File: config.mk
export PLATFORM = ihp-sg13g2
export DESIGN_NAME = multicycle_controller
export DESIGN_NICKNAME = d
export VERILOG_FILES = /design/src/rtl/multicycle_pkg.sv /design/src/rtl/alu_decoder.sv /design/src/rtl/multicycle_controller.sv
export SDC_FILE = /design/constraint.sdc
export NUM_CORES = 1
export LEC_CHECK = 0
export ABC_CLOCK_PERIOD_IN_PS = 1600
export BUFFER_PORTS_ARGS = -buffer_cell sg13g2_buf_2
export CORE_MARGIN = 25
export CORE_UTILIZATION = 50
export CTS_CLUSTER_DIAMETER = 40
export DETAILED_ROUTE_END_ITERATION = 12
export GPL_TIMING_DRIVEN = 0
export PLACE_DENSITY = 0.76
export SLEW_MARGIN = 10
export SYNTH_ARGS = -nofsm -noshare
export SYNTH_HDL_FRONTEND = slang
export SYNTH_SLANG_ARGS = --single-unit
File: constraint.sdc
create_clock -name clk -period 1.6 [get_ports clk]
set_input_delay 0 -clock clk [delete_from_list [all_inputs] [get_ports clk]]
set_output_delay 0 -clock clk [all_outputs]
set_load 0.02 [all_outputs]
File: src/rtl/multicycle_pkg.sv
// Shared encodings for the multicycle RV32I control unit:
// FSM states, opcodes, ALU op/control and datapath mux selects.
package multicycle_pkg;

  typedef enum logic [3:0] {
    S_FETCH,
    S_DECODE,
    S_MEMADR,
    S_MEMREAD,
    S_MEMWB,
    S_MEMWRITE,
    S_EXECR,
    S_EXECI,
    S_ALUWB,
    S_BEQ,
    S_JAL,
    S_TRAP
  } state_t;

  localparam logic [6:0] OP_LOAD  = 7'b0000011;
  localparam logic [6:0] OP_STORE = 7'b0100011;
  localparam logic [6:0] OP_RTYPE = 7'b0110011;
  localparam logic [6:0] OP_ITYPE = 7'b0010011;
  localparam logic [6:0] OP_BEQ   = 7'b1100011;
  localparam logic [6:0] OP_JAL   = 7'b1101111;

  localparam logic [1:0] ALUOP_ADD   = 2'b00;
  localparam logic [1:0] ALUOP_SUB   = 2'b01;
  localparam logic [1:0] ALUOP_FUNCT = 2'b10;

  localparam logic [2:0] ALU_ADD = 3'b000;
  localparam logic [2:0] ALU_SUB = 3'b001;
  localparam logic [2:0] ALU_AND = 3'b010;
  localparam logic [2:0] ALU_OR  = 3'b011;
  localparam logic [2:0] ALU_SLT = 3'b101;

  localparam logic [1:0] SRCA_PC    = 2'b00;
  localparam logic [1:0] SRCA_OLDPC = 2'b01;
  localparam logic [1:0] SRCA_A     = 2'b10;

  localparam logic [1:0] SRCB_WD   = 2'b00;
  localparam logic [1:0] SRCB_IMM  = 2'b01;
  localparam logic [1:0] SRCB_FOUR = 2'b10;

  localparam logic [1:0] RES_ALUOUT = 2'b00;
  localparam logic [1:0] RES_RDATA  = 2'b01;
  localparam logic [1:0] RES_ALURES = 2'b10;

endpackage

File: src/rtl/alu_decoder.sv
// ALU decoder: maps alu_op and instruction fields to alu_control.
// Purely combinational.
module alu_decoder
  import multicycle_pkg::*;
(
  input  logic [1:0] alu_op,
  input  logic [2:0] funct3,
  input  logic       op5,
  input  logic       funct7b5,
  output logic [2:0] alu_control
);

  always_comb begin
    alu_control = ALU_ADD;
    case (alu_op)
      ALUOP_ADD: alu_control = ALU_ADD;
      ALUOP_SUB: alu_control = ALU_SUB;
      ALUOP_FUNCT: begin
        case (funct3)
          // only R-type distinguishes sub; addi reuses bit 30 as imm
          3'b000:  alu_control = (op5 & funct7b5) ? ALU_SUB : ALU_ADD;
          3'b010:  alu_control = ALU_SLT;
          3'b110:  alu_control = ALU_OR;
          3'b111:  alu_control = ALU_AND;
          default: alu_control = ALU_ADD;
        endcase
      end
      default: alu_control = ALU_ADD;
    endcase
  end

endmodule

File: src/rtl/multicycle_controller.sv
// Main control FSM of the multicycle RV32I core.
// Define MULTICYCLE_CTRL_MEM_WAIT_EN for mem_ready wait states and timeout.
module multicycle_controller
  import multicycle_pkg::*;
#(
  parameter int CNT_W        = 32,
  parameter int MEM_WAIT_MAX = 15
) (
  input  logic             clk,
  input  logic             rst,
  input  logic [6:0]       op,
  input  logic [2:0]       funct3,
  input  logic             funct7b5,
  input  logic             zero,
  input  logic             mem_ready,
  output logic             pc_write,
  output logic             adr_src,
  output logic             mem_write,
  output logic             ir_write,
  output logic [1:0]       result_src,
  output logic [1:0]       alu_src_a,
  output logic [1:0]       alu_src_b,
  output logic [2:0]       alu_control,
  output logic             reg_write,
  output logic             illegal,
  output logic             mem_timeout,
  output logic [CNT_W-1:0] instret
);

  state_t     state;
  state_t     state_n;
  logic [1:0] alu_op;
  logic [2:0] alu_ctl;
  logic       pc_w;
  logic       adr_s;
  logic       mem_w;
  logic       ir_w;
  logic       reg_w;
  logic [1:0] res_s;
  logic [1:0] src_a;
  logic [1:0] src_b;
  logic       illegal_set;
  logic       timeout_set;
  logic       ready;
  logic       wait_hit;
  logic       retire;

`ifdef MULTICYCLE_CTRL_MEM_WAIT_EN
  localparam int WW = $clog2(MEM_WAIT_MAX + 1);

  logic [WW-1:0] wait_cnt;

  assign ready    = mem_ready;
  assign wait_hit = !mem_ready &&
                    (wait_cnt == WW'(MEM_WAIT_MAX - 1));

  // counts waiting cycles spent in the current state
  always_ff @(posedge clk or negedge rst) begin
    if (!rst) begin
      wait_cnt <= '0;
    end else if (state_n != state) begin
      wait_cnt <= '0;
    end else if (!mem_ready) begin
      wait_cnt <= wait_cnt + WW'(1);
    end
  end
`else
  logic unused_ok;

  assign unused_ok = mem_ready & (MEM_WAIT_MAX > 0);
  assign ready     = 1'b1;
  assign wait_hit  = 1'b0;
`endif

  alu_decoder u_alu_decoder (
    .alu_op      (alu_op),
    .funct3      (funct3),
    .op5         (op[5]),
    .funct7b5    (funct7b5),
    .alu_control (alu_ctl)
  );

  always_comb begin
    state_n     = state;
    pc_w        = 1'b0;
    adr_s       = 1'b0;
    mem_w       = 1'b0;
    ir_w        = 1'b0;
    reg_w       = 1'b0;
    res_s       = RES_ALUOUT;
    src_a       = SRCA_PC;
    src_b       = SRCB_WD;
    alu_op      = ALUOP_ADD;
    illegal_set = 1'b0;
    timeout_set = 1'b0;
    unique case (state)
      S_FETCH: begin
        src_b = SRCB_FOUR;
        res_s = RES_ALURES;
        if (ready) begin
          ir_w    = 1'b1;
          pc_w    = 1'b1;
          state_n = S_DECODE;
        end else if (wait_hit) begin
          timeout_set = 1'b1;
          state_n     = S_TRAP;
        end
      end
      S_DECODE: begin
        src_a = SRCA_OLDPC;
        src_b = SRCB_IMM;
        case (op)
          OP_LOAD,
          OP_STORE: state_n = S_MEMADR;
          OP_RTYPE: state_n = S_EXECR;
          OP_ITYPE: state_n = S_EXECI;
          OP_BEQ:   state_n = S_BEQ;
          OP_JAL:   state_n = S_JAL;
          default: begin
            illegal_set = 1'b1;
            state_n     = S_TRAP;
          end
        endcase
      end
      S_MEMADR: begin
        src_a   = SRCA_A;
        src_b   = SRCB_IMM;
        state_n = op[5] ? S_MEMWRITE : S_MEMREAD;
      end
      S_MEMREAD: begin
        adr_s = 1'b1;
        if (ready) begin
          state_n = S_MEMWB;
        end else if (wait_hit) begin
          timeout_set = 1'b1;
          state_n     = S_TRAP;
        end
      end
      S_MEMWB: begin
        res_s   = RES_RDATA;
        reg_w   = 1'b1;
        state_n = S_FETCH;
      end
      S_MEMWRITE: begin
        adr_s = 1'b1;
        mem_w = 1'b1;
        if (ready) begin
          state_n = S_FETCH;
        end else if (wait_hit) begin
          timeout_set = 1'b1;
          state_n     = S_TRAP;
        end
      end
      S_EXECR: begin
        src_a   = SRCA_A;
        src_b   = SRCB_WD;
        alu_op  = ALUOP_FUNCT;
        state_n = S_ALUWB;
      end
      S_EXECI: begin
        src_a   = SRCA_A;
        src_b   = SRCB_IMM;
        alu_op  = ALUOP_FUNCT;
        state_n = S_ALUWB;
      end
      S_ALUWB: begin
        reg_w   = 1'b1;
        state_n = S_FETCH;
      end
      S_BEQ: begin
        src_a   = SRCA_A;
        src_b   = SRCB_WD;
        alu_op  = ALUOP_SUB;
        pc_w    = zero;
        state_n = S_FETCH;
      end
      S_JAL: begin
        src_a   = SRCA_OLDPC;
        src_b   = SRCB_FOUR;
        pc_w    = 1'b1;
        state_n = S_ALUWB;
      end
      S_TRAP: state_n = S_TRAP;
      default: state_n = S_FETCH;
    endcase
  end

  assign retire = (state_n == S_FETCH) &&
                  (state != S_FETCH) &&
                  (state != S_TRAP);

  always_ff @(posedge clk or negedge rst) begin
    if (!rst) begin
      state       <= S_FETCH;
      illegal     <= 1'b0;
      mem_timeout <= 1'b0;
      instret     <= '0;
    end else begin
      state <= state_n;
      if (illegal_set) illegal <= 1'b1;
      if (timeout_set) mem_timeout <= 1'b1;
      if (retire) instret <= instret + CNT_W'(1);
    end
  end

  // reset forces every strobe low, including FETCH's
  assign pc_write    = rst & pc_w;
  assign adr_src     = rst & adr_s;
  assign mem_write   = rst & mem_w;
  assign ir_write    = rst & ir_w;
  assign reg_write   = rst & reg_w;
  assign result_src  = rst ? res_s : 2'b00;
  assign alu_src_a   = rst ? src_a : 2'b00;
  assign alu_src_b   = rst ? src_b : 2'b00;
  assign alu_control = rst ? alu_ctl : 3'b000;

endmodule

Yosys cells after proc, flatten, opt, wreduce, memory -nomap -nowiden
Cells that the tools add are included.
{"block": "word_totals", "regBits": 37, "input_bits": 15, "output_inout_bits": 48, "elab_cells": 70}
{"block": "classes", "n_addsub": 1, "n_eq_ne": 23, "muxes": 21, "bitwise_logic": 6, "n_reduce_logical": 16}
{"operator": "32-bit by 1-bit adder with 32-bit output (second input constant)", "n": 1}
{"operator": "4-bit one-hot mux with 6 select lines", "n": 1}
{"operator": "4-bit one-hot mux with 5 select lines", "n": 1}
{"operator": "4-bit by 3-bit equality test with 1-bit output (second input constant)", "n": 4}
{"operator": "4-bit equality test (second input constant)", "n": 4}
{"operator": "2-bit one-hot mux with 2 select lines", "n": 4}
{"operator": "7-bit by 6-bit equality test with 1-bit output (second input constant)", "n": 2}
{"operator": "7-bit equality test (second input constant)", "n": 2}
{"operator": "3-bit one-hot mux with 4 select lines", "n": 1}
{"operator": "2-bit OR reduction", "n": 6}
{"operator": "4-bit by 2-bit equality test with 1-bit output (second input constant)", "n": 2}
{"operator": "4-bit logical NOT", "n": 2}
{"operator": "7-bit by 2-bit equality test with 1-bit output (second input constant)", "n": 1}
{"operator": "7-bit by 5-bit equality test with 1-bit output (second input constant)", "n": 1}
{"operator": "1-bit 2-to-1 mux", "n": 7}
{"operator": "1-bit AND", "n": 6}
{"operator": "3-bit equality test (second input constant)", "n": 2}
{"operator": "2-bit 2-to-1 mux", "n": 3}
{"operator": "3-bit 2-to-1 mux", "n": 2}
{"operator": "3-bit one-hot mux with 2 select lines", "n": 1}
{"operator": "3-bit OR reduction", "n": 2}
{"operator": "6-bit OR reduction", "n": 1}
{"operator": "4-bit by 1-bit equality test with 1-bit output (second input constant)", "n": 1}
{"operator": "4-bit != test (second input constant)", "n": 1}
{"operator": "8 further kinds", "n": 9}

Logic depth before layout (Yosys ltp)
{"block": "logic_depth", "word_depth": 7, "depth_mapped": 7, "mapped_depth_nobuf": 5}

Cells and area by module
From an unflattened synthesis, not the netlist that was laid out.
{"block": "unflattened", "cells_unflattened": 212, "area_unflattened_um2": 3639.6}
{"mod": "multicycle_controller", "instances": 1, "cells_each": 203, "area_each_um2": 3552.5, "seq_area_each_um2": 1812.6}
{"mod": "alu_decoder", "instances": 1, "cells_each": 9, "area_each_um2": 87.1, "seq_area_each_um2": 0.0}

Worst setup path before layout
Ideal clock, no wire load.
{"block": "synth_path", "path_type": "register to register", "from": "register instret[1]", "to": "register instret[27]", "setup_time_ns": 0.125, "t_arrival_ns": 1.185, "t_required_ns": 1.475, "slack_ns": 0.290, "stages_incl_launch_ff": 6, "n_path_buf": 1, "period_less_slack_ns": 1.310, "path_cell_list": "dfrbpq_1 -> nand4_1 -> nor4_2 -> buf_8 -> nand3_1 -> xnor2_1"}
{"block": "synth_via", "elab_chain_cells": 1}
{"item": "start, declared", "line": "multicycle_controller.sv:27", "source": "output logic [CNT_W-1:0] instret"}
{"item": "start signal, assigned", "line": "multicycle_controller.sv:202", "source": "if (retire) instret <= instret + CNT_W'(1);"}
{"item": "32-bit by 1-bit adder with 32-bit output", "line": "multicycle_controller.sv:202"}
No other way between the ends.
A chain may end at the register's enable or synchronous reset.

Final worst setup path
{"block": "layout_path", "from": "register state[3]", "to": "register instret[27]"}
{"block": "layout_via", "elab_chain_cells": 6, "elab_cells_between_ends": 15, "classes_between": "eq/ne (8); mux (1); reduce/logical (6)"}
{"item": "start, declared", "line": "multicycle_controller.sv:30", "source": "state_t state;"}
{"item": "start signal, assigned", "line": "multicycle_controller.sv:199", "source": "state <= state_n;"}
{"item": "4-bit equality test / 4-bit by 3-bit equality test with 1-bit output (equally long branches)", "line": "multicycle_controller.sv:96", "source": "unique case (state)"}
{"item": "3-bit OR reduction (no source line)"}
{"item": "4-bit one-hot mux with 6 select lines", "line": "multicycle_controller.sv:96"}
{"item": "4-bit logical NOT", "line": "multicycle_controller.sv:188", "source": "assign retire = (state_n == S_FETCH) &&"}
{"item": "1-bit logical AND", "line": "multicycle_controller.sv:188"}
{"item": "1-bit logical AND *", "line": "multicycle_controller.sv:189", "source": "(state != S_FETCH) &&"}
Mark *: on every way between the ends. The rest lies on a longest branch, timed or not.

==> impl_results.md <==
- Pins over their fanout limit: 0
- Clock latency at the later pin of the worst-skew pair: 0.22 ns
- Mean Syn Cell Area: 17.2 um2
- Leading cell types in the layout, fill and taps excluded: buf_2 (63), dfrbpq_1 (37), xnor2_1 (29)
- Worst EP required: 1.70 ns
- Reg2Reg Depth: 8
- Sinks on Clock Net: 37
- R2r endpoint: instret[27]$_DFFE_PN0P_
- Core area: roughly 6700 um2
- Setup-violating endpoint count in the final report: 0
- Number of buffers created by CTS: 9
- Final worst-path setup slack: 0.115 ns
- Average routed wire per standard cell: 24.1 um
- Pin count of the biggest net entering global routing: 9
- Hpwl dp: 5820 um
- Leading cell type in the layout, fill and taps excluded: buf_2
- DRC violation total after the first TritonRoute iteration: 156
- Ratio of total power to cell area: 588 nW/um2
- Post-synthesis sequential area ratio: 50.8%
- Taps Inserted: 0
- Syn_nets: 222
- Maxcap violations: 0
- Total area of sequential cells: 1810 um2
- Number of antenna violations at the first check in global routing: 0
- Drt first pass iters: 4
- Number of nets with antenna violations after routing: 0
- Share of post-route cells with drive strength above 1: 26.8%
- Unrepaired setup endpoints after global routing: false
- Endpoints failing hold: 0
- Sum of routed wire length over all layers: approximately 7000 um
- Overall routing resource usage: 5.60%
- Seq cells post-synth: 37
- DIE HEIGHT: 134 um
- Kind of capture point of the worst setup path: flop
- Setup slack after placement: -0.0956 ns
- Number of remaining DRC errors: 0
- Routed vias/inst: 5.62
- Area of combinational cells with multiple inputs: 1610 um2
- Worst reg2reg path startpoint: state[3]$_DFF_PN0_
- Count of filler cells inserted in the layout: 357
- Post-route clock period utilization: just over 90%
- Worst-case vdd ir drop: 0.00480 V
- Number of unique standard cell types used by synthesis: 27
- Critical path launch point type: flop
- Total power: 0.00259 W
- Master cell of the clock root buffer: buf_4
- Static power due to leakage: 163 nW
- Hold Startpoint: op[6]
- Number of global-route vias before repair: roughly 1.8k
- Type of the most critical hold path: primary input to flop
- H-Tree Level Count: 3
- Status: finished, final reports clean
- Worst setup path end: instret[27]$_DFFE_PN0P_
- Worst setup path class: flop to flop
- R2r setup slk: 0.12 ns
- Width of the die: 134 um
- Count of yosys warnings during synthesis: 1
- Critical path data arrival time: 1.58 ns
- Congestion Overflow GR: 0
- Starting density of the core: 53.5%
- Slew at the pin closest to its max-slew limit: 0.301 ns
- Final weighted congestion of routability-driven global placement: 0.518
- Maximum fanout count along the critical path: 8
- Vias after detailed routing: roughly 1.7k
- Startpoint of the worst setup timing path: state[3]$_DFF_PN0_
- I/O pin count: 63
- Post-synthesis to final-layout area growth: 23.4%
- Gate Count Post-Synth: 207
- Port-buffer cells: 60
- Clock tree from TritonCTS: done
- Tightest slew margin relative to the limit: about nine tenths
- Syn Std Cell Area: roughly 3600 um2
- Clk pin slew, worst setup/hold paths: 0.04 ns
- Number of rows created at floorplan: 21
- Number of buffers between clock root and the deepest sink: 2
- Setup clock skew after layout: 0.00513 ns
- Post-layout minimum cycle time: roughly 1.5 ns
- Floorplan die area: 18,100 um2
- Maximum achievable frequency: 0.674 GHz
- Count of final max-slew check failures: 0
- First-pass GRT wire length: 11,400 um
- Layout Nets: 309
- Antenna cells: 0
==> sequential cells by signal, summed over array words and instances (netlist names) <==
name     count
instret     32
illegal      1
state        4
==> layout make-up <==
class | instances | area share [%]
inverter | 7 | 0.865
clock buffer | 9 | 2.97
timing repair buffer | 76 | 15.6
clock inverter | 3 | 0.371
sequential | 37 | 41.1
tie | 1 | 0.165
multi-input combinational | 152 | 36.4
buffer | 10 | 2.43
==> how the worst min path moves through the flow <==
stage | endpoint | cells past startpoint
detailed placement | state[2]$_DFF_PN0_ | 3
floorplan | illegal$_DFFE_PN0P_ | 0
CTS | state[2]$_DFF_PN0_ | 4
global route | state[2]$_DFF_PN0_ | 4
finish | state[2]$_DFF_PN0_ | 4
global placement | state[2]$_DFF_PN0_ | 3
==> metrics by stage <==
stage	setup TNS (ns)	cells	hold WS (ns)	instance area, um2	util [%]
after floorplan	0	207	0.0955	3570	-
final	0	295	0.0439	4410	66.1
after global placement	0	267	0.209	4110	61.7
after detailed placement	-0.544	280	0.206	4210	63.1
after CTS	0	294	0.0298	4390	65.8
after global routing	0	295	0.0653	4410	66.1
==> synthesized netlist by cell type <==
cell	instances	share of area, %
nor4_1	7	2.1
a21oi_1	8	2.0
o21ai_1	6	1.5
or2_1	1	0.25
buf_2	1	0.25
inv_1	7	1.1
and3_1	4	1.4
dfrbpq_1	37	51
nor2b_2	1	0.36
and2_1	9	2.3
and4_1	3	1.2
nor2_1	17	3.5
buf_8	2	1.3
nor3_1	4	1.0
nor2b_1	3	0.76
nor4_2	1	0.61
xor2_1	5	2.0
a21o_1	1	0.36
or4_1	2	0.81
nand3_1	15	3.8
a22oi_1	3	0.91
tielo	1	0.20
nand2_1	18	3.7
buf_1	7	1.4
xnor2_1	29	12
nand2b_1	2	0.51
nand4_1	13	4.0
==> kinds of logic after synthesis <==
logic type | Yosys count | synth area share [%]
buf+inv | 17 | 4.07
flops | 37 | 50.8
simple gates | 100 | 26.3
compound gates | 18 | 4.83
xor+xnor | 34 | 13.8
other cells | 1 | 0.203
==> routing by layer <==
metal | wire length, um | global-route usage [%]
Metal2 | 3900 | 14.0
Metal3 | 3150 | 8.96
Metal4 | 51 | 0
Metal5 | 0 | 0
==> power breakdown <==
group / total [W] / switching, W / internal, W
clock network: 0.000406 / 0.000195 / 0.000211
logic: 0.000698 / 0.000411 / 0.000287
registers: 0.00149 / 0.0000746 / 0.00141
==> what timing repair did <==
item                                    CTS  global route
hold buffers                              1             0
setup buffers                             1             1
endpoints found under the setup margin    8            11
pin swaps                                 2             1
hold endpoints to repair                  1             0
resized for setup                         2             3
==> worst max-delay path, stage by stage, from the launching register on <==
cell and delay, ns:
dfrbpq_1 0.24, nor2b_2 0.16, a22oi_1 0.13, nor4_2 0.22, buf_4 0.19, buf_8 0.09, buf_2 0.12, nand3_1 0.12
xnor2_1 0.11
Note: power is estimated with default switching activity, not from simulation.
